===== config.mk =====
export PLATFORM = ihp-sg13g2
export DESIGN_NAME = div_ctrl
export DESIGN_NICKNAME = d
export VERILOG_FILES = /design/src/rtl/div_ctrl.sv
export SDC_FILE = /design/constraint.sdc
export NUM_CORES = 1
export LEC_CHECK = 0
export BUFFER_PORTS_ARGS = -buffer_cell sg13g2_buf_2
export CAP_MARGIN = 20
export CORE_MARGIN = 24
export CORE_UTILIZATION = 55
export DETAILED_ROUTE_END_ITERATION = 7
export PLACE_DENSITY = 0.84
export SLEW_MARGIN = 15
export SYNTH_ARGS = -nofsm -noshare
export SYNTH_HDL_FRONTEND = slang
export SYNTH_SLANG_ARGS = --single-unit

===== constraint.sdc =====
create_clock -name clk -period 4.96 [get_ports clk]
set_input_delay 0.496 -clock clk [delete_from_list [all_inputs] [get_ports clk]]
set_output_delay 0.496 -clock clk [all_outputs]
set_load 0.05 [all_outputs]

===== src/rtl/div_ctrl.sv =====
// Multi-cycle RV32M divide controller: 32-step restoring division for DIV/DIVU/REM/REMU,
// with pipeline stall, flush cancellation and a registered write-back result.
module div_ctrl #(
  parameter int XLEN   = 32,
  parameter int REG_AW = 5
) (
  input  logic              clk,
  input  logic              rst_n,
  input  logic              start_i,
  input  logic [1:0]        op_i,
  input  logic [XLEN-1:0]   dividend_i,
  input  logic [XLEN-1:0]   divisor_i,
  input  logic [REG_AW-1:0] rd_i,
  input  logic              flush_i,
  output logic              stall_o,
  output logic              busy_o,
  output logic              valid_o,
  output logic [XLEN-1:0]   result_o,
  output logic              reg_wr_en_o,
  output logic [REG_AW-1:0] reg_wr_adder_o
);

  localparam logic [1:0] ST_IDLE = 2'd0;
  localparam logic [1:0] ST_CALC = 2'd1;
  localparam logic [1:0] ST_DONE = 2'd2;

  localparam logic [XLEN-1:0] MIN_NEG = {1'b1, {(XLEN-1){1'b0}}};

  logic [1:0]        r_state;
  logic [4:0]        r_count;
  logic [XLEN:0]     r_rem;
  logic [XLEN-1:0]   r_quo;
  logic [XLEN-1:0]   r_divisor;
  logic [1:0]        r_op;
  logic              r_dividendNeg;
  logic              r_divisorNeg;
  logic [REG_AW-1:0] r_rd;
  logic [XLEN-1:0]   r_result;
  logic [REG_AW-1:0] r_rdOut;

  logic              w_signed;
  logic              w_divZero;
  logic              w_overflow;
  logic [XLEN-1:0]   w_absDividend;
  logic [XLEN-1:0]   w_absDivisor;
  logic [XLEN-1:0]   w_special;
  logic [XLEN:0]     w_shift;
  logic [XLEN+1:0]   w_trial;
  logic              w_trialOk;
  logic [XLEN:0]     w_remNext;
  logic [XLEN-1:0]   w_quoNext;
  logic [XLEN-1:0]   w_quoFinal;
  logic [XLEN-1:0]   w_remFinal;

  // Request-side decode: magnitudes for the datapath and the short-circuit results.
  assign w_signed      = ~op_i[0];
  assign w_divZero     = (divisor_i == '0);
  assign w_overflow    = w_signed && (dividend_i == MIN_NEG) && (divisor_i == '1);
  assign w_absDividend = (w_signed && dividend_i[XLEN-1]) ? -dividend_i : dividend_i;
  assign w_absDivisor  = (w_signed && divisor_i[XLEN-1]) ? -divisor_i : divisor_i;
  assign w_special     = w_divZero ? (op_i[1] ? dividend_i : '1)
                                   : (op_i[1] ? '0 : MIN_NEG);

  // One restoring step; the extra top bit of the trial is its sign.
  assign w_shift    = {r_rem[XLEN-1:0], r_quo[XLEN-1]};
  assign w_trial    = {1'b0, w_shift} - {2'b00, r_divisor};
  assign w_trialOk  = ~w_trial[XLEN+1];
  assign w_remNext  = w_trialOk ? w_trial[XLEN:0] : w_shift;
  assign w_quoNext  = {r_quo[XLEN-2:0], w_trialOk};
  assign w_quoFinal = (~r_op[0] && (r_dividendNeg ^ r_divisorNeg)) ? -w_quoNext : w_quoNext;
  assign w_remFinal = (~r_op[0] && r_dividendNeg) ? -w_remNext[XLEN-1:0] : w_remNext[XLEN-1:0];

  always_ff @(posedge clk or negedge rst_n) begin
    if (!rst_n) begin
      r_state       <= ST_IDLE;
      r_count       <= '0;
      r_rem         <= '0;
      r_quo         <= '0;
      r_divisor     <= '0;
      r_op          <= '0;
      r_dividendNeg <= 1'b0;
      r_divisorNeg  <= 1'b0;
      r_rd          <= '0;
      r_result      <= '0;
      r_rdOut       <= '0;
    end else if (flush_i) begin
      r_state <= ST_IDLE;
    end else begin
      case (r_state)
        ST_IDLE: begin
          if (start_i) begin
            r_op          <= op_i;
            r_rd          <= rd_i;
            r_dividendNeg <= w_signed & dividend_i[XLEN-1];
            r_divisorNeg  <= w_signed & divisor_i[XLEN-1];
            if (w_divZero || w_overflow) begin
              r_result <= w_special;
              r_rdOut  <= rd_i;
              r_state  <= ST_DONE;
            end else begin
              r_quo     <= w_absDividend;
              r_divisor <= w_absDivisor;
              r_rem     <= '0;
              r_count   <= '0;
              r_state   <= ST_CALC;
            end
          end
        end
        ST_CALC: begin
          r_rem   <= w_remNext;
          r_quo   <= w_quoNext;
          r_count <= r_count + 5'd1;
          if (r_count == 5'd31) begin
            r_result <= r_op[1] ? w_remFinal : w_quoFinal;
            r_rdOut  <= r_rd;
            r_state  <= ST_DONE;
          end
        end
        ST_DONE: r_state <= ST_IDLE;
        default: r_state <= ST_IDLE;
      endcase
    end
  end

  assign busy_o         = (r_state != ST_IDLE);
  assign stall_o        = ((r_state == ST_IDLE) && start_i && !flush_i) || (r_state == ST_CALC);
  assign valid_o        = (r_state == ST_DONE) && !flush_i;
  assign reg_wr_en_o    = valid_o;
  assign result_o       = r_result;
  assign reg_wr_adder_o = r_rdOut;

endmodule

### Word level (Yosys, flattened, before mapping)

Cells that the tools add are included.

* register bits: 149
* bits of input ports: 75
* output and inout port bits: 41
* word-level logic and storage cells: 88

* $add $sub $neg: 6
* equality and inequality tests: 11
* muxes and demuxes: 31
* bitwise gates (word level): 8
* reduce and logical (&&, ||, !) cells: 21

Operators by type and width (count)
* two-way mux 32 bit: 16
* case mux 32 bit (2 select lines): 3
* negation 32 bit: 4
* == test 32 bit (second input constant): 2
* subtractor 33 x 32 -> 34 bit: 1
* logical NOT 32 bit: 1
* two-way mux 5 bit: 5
* case mux 5 bit (2 select lines): 2
* logical AND 1 bit: 9
* two-way mux 2 bit: 4
* != test 2 bit (second input constant): 4
* AND reduction 4 bit: 2
* != test 3 bit (second input constant): 2
* adder 5 x 1 -> 5 bit (second input constant): 1
* == test 5 bit (second input constant): 1
* NOT 1 bit: 5
* AND reduction 5 bit: 1
* case mux 2 bit (2 select lines): 1
* nonzero test 2 bit: 2
* AND reduction 3 bit: 1
* AND 1 bit: 2
* == test 2 x 1 -> 1 bit (second input constant): 1
* == test 2 bit (second input constant): 1
* logical NOT 2 bit: 1
* other kinds (4): 5

### Depth between registers and ports, before layout

Gate-level depths: netlist (run 1).

* depth in word-level cells: 8
* depth in mapped cells: 23

### Least setup slack after synthesis (run 1)

OpenSTA, ideal clock, no wires.

* path kind: input port to flip-flop
* from: input port dividend_i[0]
* to: register r_quo[30]
* library setup time: 0.122 ns
* data arrival time: 2.838 ns
* required time: 4.838 ns
* setup slack: 2.001 ns
* stages on the path: 19
* cells stage by stage: buf_4 or4_1 buf_1 nor4_1 and4_1 buf_2 nand3b_1 or3_1 buf_1 or3_1 buf_2 nor4_2 and3_1 a21oi_1 a21oi_1 nand2b_1 buf_4 buf_4 mux2_1

* longest elaborated chain between the ends: 6
* elaborated cells between the ends (all ways): 11

Ends and longest elaborated chain
* start, declared: RTL line 11 `input logic [XLEN-1:0] dividend_i,`
* parallel branches: the longest is 6 deep, another holds negation 32 bit
* end signal, assigned: RTL line 101 `r_quo <= w_absDividend;`
* end signal, assigned: RTL line 111 `r_quo <= w_quoNext;`
* end, declared: RTL line 32 `logic [XLEN-1:0] r_quo;`

Several ways; the timed one is not identified. The select of a mux whose other input is x is not followed.
A chain may end at the register's enable or synchronous reset.

### Worst setup path in the final report (run 1)

* from: register r_quo[31]
* to: register r_result[26] (netlist: result_o[26])

* longest elaborated chain between the ends: 7
* elaborated cells between the ends (all ways): 10

Ends and longest elaborated chain
* subtractor 33 x 32 -> 34 bit: RTL line 66 `assign w_trial = {1'b0, w_shift} - {2'b00, r_divisor};`
* two-way mux 32 bit / NOT 1 bit (equally long branches): RTL line 68, 67
* negation 32 bit (on tied branches): RTL line 71, 70
* two-way mux 32 bit (on tied branches): RTL line 71, 70
* two-way mux 32 bit *: RTL line 114 `r_result <= r_op[1] ? w_remFinal : w_quoFinal;`
* two-way mux 32 bit *: RTL line 113 `if (r_count == 5'd31) begin`
* case mux 32 bit (2 select lines) *: RTL line 89 `case (r_state)`
* end signal, assigned: RTL line 97 `r_result <= w_special;`
* end signal, assigned: RTL line 114
* end, declared: RTL line 38 `logic [XLEN-1:0] r_result;`

Mark *: on every way between the ends. The rest lies on a longest branch, timed or not. The select of a mux whose other input is x is not followed.

==> results.txt, run 1 <==
----------------------------------------------------
[Logic synthesis]
  Cell area after technology mapping ... 0.02458 mm²
  Number of synthesis warnings ... 1
  Multiplexer fraction of the synthesized cell area ... 0.01550
  Post-Syn Area per Cell ... 12.75 µm²
  Synthesized-area fraction occupied by and/or/nand/nor cells ... 0.2900
  Dominant combinational cell family by area after synthesis ... simple AND/OR/NAND/NOR gates
  Sequential-to-total area share from yosys stat ... 0.2970
  Fraction of the mapped netlist area in compound gates ... 0.1806
  Xor and xnor area share after synthesis ... 0.09510
  Net count after synthesis ... 2003
  Number of instances in the synthesized netlist ... 1928
  Register bit total from synthesis ... 149
  Number of different library cells in the post-synthesis netlist ... 41

[Die]
  Die ar. ... 0.06728 mm²
  Initial Utilization ... 0.5597
  Height of the die ... 259.4 µm
  DIE WIDTH ... 259.4 µm
  IO Pins ... 116
  Number of tap instances ... 0
  Placement Rows ... 55
  Core Region ... 0.04391 mm²

[Global route]
  GRT Resource Usage Total ... 0.1069
  Total gr overflow ... 0
  Maximum number of pins on one net before global-route repair ... 17
  Via count of the first global-routing pass ... 12890
  Antenna violations before repair ... 0
  Global-route wire length before repair ... 87090 µm

[Critical path]
  Critical-path maximum fanout ... 8
  Cell with the biggest individual delay on the critical path ... sg13g2_a221oi_1
  Source of the worst register-to-register timing path ... r_quo[31]$_DFFE_PN0P_
  Endpoint of the worst register-to-register path ... result_o[26]$_DFFE_PN0P_
  Worst EP required ... 5.19 ns
  CP arrival ... 4.22 ns
  Start-to-end type of the worst setup path ... flop to flop
  Highest cell delay on the worst timing path ... 0.49 ns
  Startpoint type of the worst setup path ... flop
  Category of the worst setup path capture point ... flop
  Crit-path cells ... buf_1, nand2b_1, a221oi_1, a21oi_1, nand4_1, nand3_1, a221oi_1, or2_2, buf_1, buf_1, nor2_1, xnor2_1, and4_1, nand4_1, o21ai_1, mux2_1, a221oi_1
  Number of cells traversed by the worst register-to-register path ... 17
  Register-to-register setup slack ... 0.97 ns

[Clocking]
  Clock-pin slew reported for the worst setup and hold paths after clock tree synthesis ... 0.03 ns
  Num Clock Sinks ... 149
  Inserted Clock Buffers ... 49
  TritonCTS clock tree ... done
  Clock Root Buffer ... sg13g2_buf_8
  Clock insertion delay at the later pin of the skew report ... 0.37 ns
  CTS Hold Bufs ... 0
  Count of cells resized by post-cts repair ... 0
  Clk buf depth ... 3
  Deepest level of the CTS H-tree ... 5
  Post-CTS Setup Inserts ... 0

[Timing]
  Relative slew slack ... 0.7987
  RSZ-0062 raised after global routing ... no
  Transition time of the tightest slew-check pin ... 0.5048 ns
  Worst Hold Margin ... 0.2821 ns
  Final min period ... 3.992 ns
  Final count of hold timing violations ... 0
  Total count of max-transition violations in the final report ... 0
  Part of the cycle the worst path needs ... 0.8049
  Setup skew after layout ... 0.01055 ns
  Final setup violating endpoints ... 0
  Post-Route Setup TNS ... 0 ns
  Max-fanout violation count ... 1
  Max Freq ... 250.5 MHz

[Run status]
  Violated checks ... fanout limit
  Run status ... finished, violations left

[Drt]
  Residual DRC ... 0
  Post-route ant nets ... 0
  Top layer used by detailed routing ... Metal5
  Detailed-routed wire length on Metal4 ... 4999 µm
  Vias after detailed routing ... 13870
  Routed length on Metal3 ... 22360 µm
  Length of the first detailed-routing pass in iterations ... 5
  Routed wirelength normalized by instance count ... 28.18 µm
  Detailed router's first-iteration violation count ... 1242
  Final wirelength ... 55990 µm
  Wire length on Metal2 ... 28210 µm
  Post-DR vias/cell ... 6.978

[Pwr]
  Highest ir drop seen on vdd ... 4770 µV
  Leakage Power ... 1.286 µW
  Pwr per Cell Area ... 160.5 mW/mm²

[Min path]
  Hold Path Stages ... 2
  Class of the worst hold path ... flop to flop
  Origin of the worst min-delay path ... result_o[22]$_DFFE_PN0P_
  Endpoint with the worst hold slack ... result_o[22]$_DFFE_PN0P_

[Place]
  Last weighted congestion value of the routability-driven placer ... 0.5438
  IO Port Bufs ... 115
  Post-DP HPWL ... 44770 µm

[Job]
  Number of maximum-capacitance constraint violations ... 0

[Layout]
  Number of antenna cells inserted ... 0
  Synthesis-to-layout area growth ... 4.526%
  Total area of sequential cells ... 0.007299 mm²
  Multi-input combinational cell area ... 0.01428 mm²
  Fraction of layout instances using a drive strength above 1 ... 0.09512
  # fillers ... 2389
  Net count, final ... 2053

----------------------------------------------------
[state kept, by name (all words and copies together), names as in the netlist]
name	count
result_o	32
r_quo	32
r_divisor	32
r_op	2
r_dividendNeg	1
r_state	2
r_rem	32
r_rd	5
reg_wr_adder_o	5
r_count	5
r_divisorNeg	1
[cells by family after synthesis]
logic type      count (synthesis)
xor+xnor                      161
flops                         149
buf+inv                       341
compound gates                456
mux                            21
simple gates                  800
[critical path, delay by kind of cell, from the launching register on]
family,cells,cell delay (ns)
xor gates and xnor gates,1,0.24
muxes,1,0.19
and+or+nand+nor,7,1.46
AOI/OAI and AO/OA,5,1.29
DFF,1,0.21
buffers and inverters,3,0.45
[how the worst max path moves through the flow]
stage                                from                  endpoint  slack (ns)  cells past startpoint
detailed placement  r_quo[31]$_DFFE_PN0P_  result_o[26]$_DFFE_PN0P_        1.12                     17
finish              r_quo[31]$_DFFE_PN0P_  result_o[26]$_DFFE_PN0P_        0.97                     17
global placement             divisor_i[0]      r_rem[5]$_DFFE_PN0P_        1.24                     17
global route        r_quo[31]$_DFFE_PN0P_  result_o[30]$_DFFE_PN0P_        0.67                     18
floorplan                   dividend_i[0]     r_quo[30]$_DFFE_PN0P_        2.00                     19
CTS                 r_quo[31]$_DFFE_PN0P_  result_o[30]$_DFFE_PN0P_        1.09                     18
[area by class of cell]
cell class | count | share of cell area
sequential | 149 | 0.2841
clock buffer | 49 | 0.05855
clock inverter | 11 | 0.002331
inverter | 78 | 0.01674
timing repair buffer | 262 | 0.08214
multi-input combinational | 1438 | 0.5561
[Yosys cell counts (all sizes together)]
library cell  number  share of area
buf              263           0.10
or4               11         0.0065
xnor2             98          0.058
nor2b             44          0.016
nand3b             4         0.0021
nand2b            85          0.032
a21o              21          0.011
or3               22          0.012
xor2              63          0.037
o21ai            212          0.078
or2               17         0.0063
inv               78          0.017
a22oi             32          0.014
nand3             45          0.017
nand4             46          0.020
and3              14         0.0072
nor4              32          0.018
nand2            196          0.058
nor3              58          0.022
and4              15         0.0089
and2              31          0.011
a221oi            30          0.018
nor2             180          0.053
dfrbpq           149           0.30
mux2              21          0.016
a21oi            161          0.060
[where the power goes]
part,internal (µW),switching [µW]
Sequential,1780,114
Combinational,313,499
Clock,963,452
Total,3060,1060
[through the flow]
stage | worst slack (ns) | cells | util | cell area, µm² | total power [µW]
detailed placement | 1.116 | 1927 | 0.5494 | 24120 | 2693
finish | 0.9679 | 1987 | 0.5850 | 25690 | 4124
global placement | 1.240 | 1927 | 0.5494 | 24120 | 2661
global route | 0.6726 | 1987 | 0.5850 | 25690 | 4269
floorplan | 2.001 | 1928 | - | 24580 | 2551
CTS | 1.092 | 1987 | 0.5850 | 25690 | 4104
[per-layer routing]
| metal | global-route usage | vias up |
|---|---|---|
| Metal2 | 0.2841 | 6360 |
| Metal4 | 0.006827 | 13 |
| Metal5 | 0.002378 | - |
| Metal3 | 0.1489 | 814 |
| Metal1 | - | 6678 |
[placed cells by master, fill, tap and decap left out, drive strengths merged]
cell and n:
buf 311, o21ai 212, nand2 196, nor2 180, a21oi 161, dfrbpq 149
xnor2 98, inv 89, nand2b 85, xor2 63, nor3 58, nand4 46
nand3 45, nor2b 44, a22oi 32, nor4 32, and2 31, a221oi 30
or3 22, a21o 21, mux2 21, or2 17, and4 15, and3 14
or4 11, nand3b 4
No activity file was read; power rests on OpenSTA's default activity.
==> run 2, diff against run 1 <==
Clock period 4.96 ns to 4 ns, I/O delays scaled along.
==> run 2 against run 1 <==
Against the previous run:
- the run still ends with fanout limit unresolved
- cell area increased by 0.43%
- via count increased by 1.4%
- first-iteration DRC count increased by 0.56%
- final cell count increased by 0.75%
- fmax increased by 15%
==> results.txt, run 2 (synthesis gave the netlist of run 1 again) <==
----------------------------------------------------
[Timing]
  Final min period ... 3.480 ns (was 3.992 ns)
  Part of the cycle the worst path needs ... 0.8701 (was 0.8049)
  Total count of max-transition violations in the final report ... 0 (unchanged)
  Final WS setup ... 0.5197 ns (was 0.9679 ns)
  Setup skew after layout ... 0.008499 ns (was 0.01055 ns)
  RSZ-0062 raised after global routing ... no (unchanged)
  Transition time of the tightest slew-check pin ... 0.4939 ns (was 0.5048 ns)
  Final count of hold timing violations ... 0 (unchanged)
  Max-fanout violation count ... 1 (unchanged)
  Relative slew slack ... 0.8030 (was 0.7987)
  Final setup violating endpoints ... 0 (unchanged)
  Post-Route Setup TNS ... 0 ns (unchanged)
  Worst Hold Margin ... 0.2258 ns (was 0.2821 ns)
  Max Freq ... 287.3 MHz (was 250.5 MHz)

[Clocking]
  Clock insertion delay at the later pin of the skew report ... 0.37 ns (about the same)
  Clock-pin slew reported for the worst setup and hold paths after clock tree synthesis ... 0.03 ns (about the same)
  Clk buf depth ... 3 (unchanged)
  Count of cells resized by post-cts repair ... 0 (unchanged)
  Num Clock Sinks ... 149 (unchanged)
  Deepest level of the CTS H-tree ... 5 (unchanged)
  TritonCTS clock tree ... done (unchanged)
  CTS Hold Bufs ... 0 (unchanged)
  Clock Root Buffer ... sg13g2_buf_8 (unchanged)
  Inserted Clock Buffers ... 49 (unchanged)
  Post-CTS Setup Inserts ... 0 (unchanged)

[Global route]
  GRT Resource Usage Total ... 0.1098 (was 0.1069)
  Global-route wire length before repair ... 89120 µm (was 87090 µm)
  Via count of the first global-routing pass ... 13070 (was 12890)
  Total gr overflow ... 0 (unchanged)
  Antenna violations before repair ... 0 (unchanged)
  Maximum number of pins on one net before global-route repair ... 17 (unchanged)

[Layout]
  Net count, final ... 2068 (was 2053)
  Fraction of the core area covered by cells at the end of the flow ... 0.5876 (was 0.5850)
  Fraction of layout instances using a drive strength above 1 ... 0.09491 (was 0.09512)
  Most common library cell in the layout ignoring fill and taps ... sg13g2_o21ai_1 (unchanged)
  # fillers ... 2412 (was 2389)
  Number of antenna cells inserted ... 0 (unchanged)
  Commonest non-fill, non-tap cells in the layout ... sg13g2_o21ai_1 (212), sg13g2_nand2_1 (196), sg13g2_nor2_1 (178) (unchanged)
  Synthesis-to-layout area growth ... 4.976% (was 4.526%)
  Number of standard cells in the layout, taps in and fillers out ... 2002 (was 1987)

[Drt]
  Wire length on Metal2 ... 28590 µm (was 28210 µm)
  Post-route ant nets ... 0 (unchanged)
  Routed wirelength normalized by instance count ... 28.55 µm (was 28.18 µm)
  Vias after detailed routing ... 14070 (was 13870)
  Top layer used by detailed routing ... Metal5 (unchanged)
  Post-DR vias/cell ... 7.025 (was 6.978)
  Final wirelength ... 57170 µm (was 55990 µm)
  Routed length on Metal3 ... 23130 µm (was 22360 µm)
  Residual DRC ... 0 (unchanged)
  Detailed-routed wire length on Metal4 ... 5251 µm (was 4999 µm)
  Length of the first detailed-routing pass in iterations ... 4 (was 5)
  Detailed router's first-iteration violation count ... 1249 (was 1242)

[Place]
  IO Port Bufs ... 115 (unchanged)
  Post-DP HPWL ... 45840 µm (was 44770 µm)
  Count of placed standard cells including taps ... 1942 (was 1927)
  Pre-CTS worst setup slack ... 0.4646 ns (was 1.116 ns)
  Last weighted congestion value of the routability-driven placer ... 0.5424 (was 0.5438)

[Critical path]
  Startpoint type of the worst setup path ... flop (unchanged)
  Worst EP required ... 4.23 ns (was 5.19 ns)
  CP arrival ... 3.71 ns (was 4.22 ns)
  Start-to-end type of the worst setup path ... flop to flop (unchanged)
  Source of the worst register-to-register timing path ... r_divisor[0]$_DFFE_PN0P_ (was r_quo[31]$_DFFE_PN0P_)
  Critical-path maximum fanout ... 8 (unchanged)
  Category of the worst setup path capture point ... flop (unchanged)
  Origin of the worst setup path ... r_divisor[0]$_DFFE_PN0P_ (was r_quo[31]$_DFFE_PN0P_)

[Pwr]
  Pwr per Cell Area ... 198.7 mW/mm² (was 160.5 mW/mm²)
  Leakage Power ... 1.274 µW (was 1.286 µW)
  Highest ir drop seen on vdd ... 5489 µV (was 4770 µV)

[Die]
  Height of the die ... 259.4 µm (unchanged)
  Initial Utilization ... 0.5597 (unchanged)
  Core Region ... 0.04391 mm² (unchanged)
  IO Pins ... 116 (unchanged)
  Die ar. ... 0.06728 mm² (unchanged)
  Number of tap instances ... 0 (unchanged)
  Placement Rows ... 55 (unchanged)
  DIE WIDTH ... 259.4 µm (unchanged)

[Min path]
  Origin of the worst min-delay path ... rd_i[2] (was result_o[22]$_DFFE_PN0P_)
  Class of the worst hold path ... primary input to flop (was flop to flop)

[Job]
  Number of maximum-capacitance constraint violations ... 0 (unchanged)

[Run status]
  Violated checks ... fanout limit (unchanged)
  Run status ... finished, violations left (unchanged)

----------------------------------------------------
-- run 2: changes by cell type in the layout (fill, tap and decap cells not counted) --
cell / before / now
sg13g2_buf_2: 115 / 116
sg13g2_buf_1: 147 / 161
-- run 2: area by class of cell --
| type | count | area [µm²] | area share |
|---|---|---|---|
| clock buffers | 49 | 1504 | 0.05830 |
| clock inverters | 11 | 59.88 | 0.002321 |
| inverters | 78 | 430.0 | 0.01667 |
| multi-input cells | 1438 | 14280 | 0.5537 |
| flip-flops and latches | 149 | 7299 | 0.2829 |
| repair buffers | 277 | 2221 | 0.08608 |
-- run 2: final timing paths --
path	to	slack [ns]	cells after the start
worst min-delay path	r_rd[2]$_DFFE_PN0P_	0.23	2
max in group asynchronous	r_rem[23]$_DFFE_PN0P_	2.52	6
worst max-delay path	result_o[26]$_DFFE_PN0P_	0.52	16
worst min register to register	result_o[2]$_DFFE_PN0P_	0.28	2
worst max register to register	result_o[26]$_DFFE_PN0P_	0.52	16
min in group asynchronous	reg_wr_adder_o[4]$_DFFE_PN0P_	0.27	1
-- run 2: critical path: stages, from the launching register on --
cell	delay, ns
sg13g2_dfrbpq_1	0.24
sg13g2_nor2b_2	0.14
sg13g2_a221oi_1	0.22
sg13g2_or3_2	0.21
sg13g2_nand4_1	0.27
sg13g2_nand3_1	0.19
sg13g2_a221oi_1	0.12
sg13g2_buf_1	0.19
sg13g2_buf_1	0.14
sg13g2_nor3_1	0.18
sg13g2_a221oi_1	0.14
sg13g2_o21ai_1	0.17
sg13g2_and4_1	0.29
sg13g2_nand4_1	0.33
sg13g2_o21ai_1	0.18
sg13g2_mux2_1	0.20
sg13g2_a221oi_1	0.14
-- run 2: metal layers --
layer   GRT usage  vias up
Metal2     0.2887     6575
Metal5  0.0007589        -
Metal3     0.1576      776
Metal4   0.006700       16
Metal1          -     6698
-- run 2: where the power goes --
part	internal (µW)	switching [µW]
combinational	392	631
clock	1190	558
sequential	2210	141
total	3800	1330
-- run 2: stage by stage --
| stage | power, µW | cell area [µm²] |
|---|---|---|
| after floorplan | 3163 | 24580 |
| after global placement | 3311 | 24230 |
| after detailed placement | 3352 | 24230 |
| after CTS | 5098 | 25800 |
| after global routing | 5314 | 25800 |
| final | 5127 | 25800 |
==> run 3, diff against run 2 <==
Settings changed: BUFFER_PORTS_ARGS -buffer_cell sg13g2_buf_2 to default, CAP_MARGIN 20 to 0, DONT_BUFFER_PORTS from default to 1, PLACE_DENSITY 0.84 to 0.8.
==> run 3 against run 2 <==
Against the previous run:
- final cell count fell by 7.1%
- fmax rose by 0.79%
- non-clock buffer count fell by 142
- die area did not move
- critical endpoint unchanged
- clock-buffer cell count did not move
- clock power barely moved
- combinational power fell by 9%
- the flow still finishes with violations (fanout limit)
- cell area fell by 4.8%
- worst setup slack improved by 0.027 ns
- largest power group unchanged
==> results.txt, run 3 (synthesis gave the netlist of run 1 again) <==
----------------------------------------------------
[Global route]
  Antenna violations before repair ... 0 (unchanged)
  Global-route wire length before repair ... 85580 µm (was 89120 µm)
  Via count of the first global-routing pass ... 12290 (was 13070)
  Total gr overflow ... 0 (unchanged)
  GRT Resource Usage Total ... 0.1060 (was 0.1098)
  Maximum number of pins on one net before global-route repair ... 150 (was 17)

[Place]
  Post-DP HPWL ... 43620 µm (was 45840 µm)
  IO Port Bufs ... 0 (was 115)
  Last weighted congestion value of the routability-driven placer ... 0.5622 (was 0.5424)

[Die]
  IO Pins ... 116 (unchanged)
  Core Region ... 0.04391 mm² (unchanged)
  Height of the die ... 259.4 µm (unchanged)
  Placement Rows ... 55 (unchanged)
  Initial Utilization ... 0.5597 (unchanged)
  Die ar. ... 0.06728 mm² (unchanged)
  Number of tap instances ... 0 (unchanged)
  DIE WIDTH ... 259.4 µm (unchanged)

[Critical path]
  Worst EP required ... 4.23 ns (about the same)
  WP buf/inv ... 4 (was 2)
  Source of the worst register-to-register timing path ... r_divisor[23]$_DFFE_PN0P_ (was r_divisor[0]$_DFFE_PN0P_)
  Critical-path maximum fanout ... 8 (unchanged)
  Number of cells traversed by the worst register-to-register path ... 17 (was 16)
  CP arrival ... 3.69 ns (was 3.71 ns)
  Start-to-end type of the worst setup path ... flop to flop (unchanged)
  Category of the worst setup path capture point ... flop (unchanged)
  Startpoint type of the worst setup path ... flop (unchanged)
  Cell with the biggest individual delay on the critical path ... sg13g2_nand4_1 (unchanged)
  Dominant delay contributor by cell family on the critical path ... simple AND/OR/NAND/NOR gates (unchanged)
  Crit-path cells ... buf_1, nand2b_1, nand4_1, nor4_2, inv_1, o21ai_1, a221oi_1, or2_2, buf_1, buf_1, o21ai_1, nand3_1, nor4_1, nand4_1, o21ai_1, mux2_1, a221oi_1 (was nor2b_2, a221oi_1, or3_2, nand4_1, nand3_1, a221oi_1, buf_1, buf_1, nor3_1, a221oi_1, o21ai_1, and4_1, nand4_1, o21ai_1, mux2_1, a221oi_1)
  Endpoint of the worst register-to-register path ... result_o[26]$_DFFE_PN0P_ (unchanged)
  Register-to-register setup slack ... 0.55 ns (was 0.52 ns)
  Highest cell delay on the worst timing path ... 0.38 ns (was 0.33 ns)

[Layout]
  Total area of sequential cells ... 0.007299 mm² (unchanged)
  # fillers ... 2473 (was 2412)
  Multi-input combinational cell area ... 0.01428 mm² (unchanged)
  Commonest non-fill, non-tap cells in the layout ... sg13g2_o21ai_1 (212), sg13g2_nand2_1 (196), sg13g2_nor2_1 (178) (unchanged)
  Most common library cell in the layout ignoring fill and taps ... sg13g2_o21ai_1 (unchanged)
  Number of antenna cells inserted ... 0 (unchanged)
  Fraction of layout instances using a drive strength above 1 ... 0.04194 (was 0.09491)
  Net count, final ... 1926 (was 2068)
  Fraction of the core area covered by cells at the end of the flow ... 0.5595 (was 0.5876)
  Synthesis-to-layout area growth ... -0.04414% (was 4.976%)

[Timing]
  Relative slew slack ... 0.8105 (was 0.8030)
  Transition time of the tightest slew-check pin ... 0.4753 ns (was 0.4939 ns)
  RSZ-0062 raised after global routing ... no (unchanged)
  Max Freq ... 289.6 MHz (was 287.3 MHz)
  Max-fanout violation count ... 1 (unchanged)
  Final count of hold timing violations ... 0 (unchanged)
  Final min period ... 3.453 ns (was 3.480 ns)
  Final setup violating endpoints ... 0 (unchanged)
  Part of the cycle the worst path needs ... 0.8633 (was 0.8701)
  Total count of max-transition violations in the final report ... 0 (unchanged)
  Post-Route Setup TNS ... 0 ns (unchanged)
  Setup skew after layout ... 0.006852 ns (was 0.008499 ns)

[Drt]
  Vias after detailed routing ... 13310 (was 14070)
  Detailed router's first-iteration violation count ... 1053 (was 1249)
  Length of the first detailed-routing pass in iterations ... 5 (was 4)
  Final wirelength ... 55220 µm (was 57170 µm)
  Post-route ant nets ... 0 (unchanged)
  Post-DR vias/cell ... 7.155 (was 7.025)
  Residual DRC ... 0 (unchanged)
  Routed wirelength normalized by instance count ... 29.69 µm (was 28.55 µm)

[Job]
  Number of maximum-capacitance constraint violations ... 0 (unchanged)

[Clocking]
  Clock insertion delay at the later pin of the skew report ... 0.37 ns (about the same)
  Clock-pin slew reported for the worst setup and hold paths after clock tree synthesis ... 0.03 ns (about the same)
  Post-CTS Setup Inserts ... 0 (unchanged)
  Clk buf depth ... 3 (unchanged)
  TritonCTS clock tree ... done (unchanged)
  Clock Root Buffer ... sg13g2_buf_8 (unchanged)
  CTS Hold Bufs ... 0 (unchanged)
  Inserted Clock Buffers ... 49 (unchanged)
  Count of cells resized by post-cts repair ... 0 (unchanged)
  Num Clock Sinks ... 149 (unchanged)
  Deepest level of the CTS H-tree ... 5 (unchanged)

[Run status]
  Violated checks ... fanout limit (unchanged)
  Run status ... finished, violations left (unchanged)

[Pwr]
  Leakage Power ... 1.333 µW (was 1.274 µW)
  Pwr per Cell Area ... 205.2 mW/mm² (was 198.7 mW/mm²)
  Highest ir drop seen on vdd ... 4113 µV (was 5489 µV)

[Min path]
  Class of the worst hold path ... primary input to asynchronous set/reset pin (was primary input to flop)

----------------------------------------------------
run 3: cell count changes in the layout (fill, tap and decap cells not counted):
cell / previous run / this run
sg13g2_buf_2: 116 / 4
sg13g2_buf_1: 161 / 131
run 3: power by group:
part	total, µW	internal [µW]	switching [µW]
clock	1750	1190	560
sequential	2350	2210	142
combinational	933	370	564
total	5040	3770	1270
run 3: worst register-to-register path: stages, from the launching register on:
cell and delay (ns):
sg13g2_dfrbpq_1 0.20, sg13g2_buf_1 0.17, sg13g2_nand2b_1 0.15, sg13g2_nand4_1 0.15, sg13g2_nor4_2 0.29, sg13g2_inv_1 0.08
sg13g2_o21ai_1 0.16, sg13g2_a221oi_1 0.20, sg13g2_or2_2 0.25, sg13g2_buf_1 0.14, sg13g2_buf_1 0.15, sg13g2_o21ai_1 0.06
sg13g2_nand3_1 0.11, sg13g2_nor4_1 0.32, sg13g2_nand4_1 0.38, sg13g2_o21ai_1 0.19, sg13g2_mux2_1 0.20, sg13g2_a221oi_1 0.13
run 3: how the worst max path moves through the flow:
stage	from	end	slack, ns	depth (start not counted)
finish	r_divisor[23]$_DFFE_PN0P_	result_o[26]$_DFFE_PN0P_	0.55	17
floorplan	r_divisor[0]$_DFFE_PN0P_	result_o[26]$_DFFE_PN0P_	1.13	21
CTS	r_divisor[23]$_DFFE_PN0P_	result_o[26]$_DFFE_PN0P_	0.70	17
detailed placement	divisor_i[1]	reg_wr_adder_o[1]$_DFFE_PN0P_	0.50	16
global placement	divisor_i[1]	result_o[31]$_DFFE_PN0P_	0.60	17
global route	r_divisor[23]$_DFFE_PN0P_	result_o[31]$_DFFE_PN0P_	0.35	18
run 3: layout make-up:
type                    instances  area share
inverters                      78     0.01750
flip-flops and latches        149      0.2971
clock inverters                11    0.002437
clock buffers                  49     0.06123
multi-input cells            1438      0.5815
repair buffers                135     0.04018
run 3: stage by stage:
step	setup WS [ns]	std cells	power [µW]	hold WS [ns]	area (µm²)
after floorplan	1.131	1928	3163	0.2696	24580
after global placement	0.6024	1800	3239	0.2814	23000
after detailed placement	0.4955	1800	3274	0.2868	23000
after CTS	0.6978	1860	5021	0.1303	24570
after global routing	0.3506	1860	5229	0.1269	24570
final	0.5468	1860	5041	0.1474	24570
run 3: per-layer routing:
metal	share of wire	wire length [µm]	global-route usage	vias to the layer above
Metal5	0.0027	150	0	-
Metal4	0.088	4851	0.007585	17
Metal3	0.40	22280	0.1504	727
Metal2	0.51	27950	0.2805	6154
Metal1	-	-	-	6411
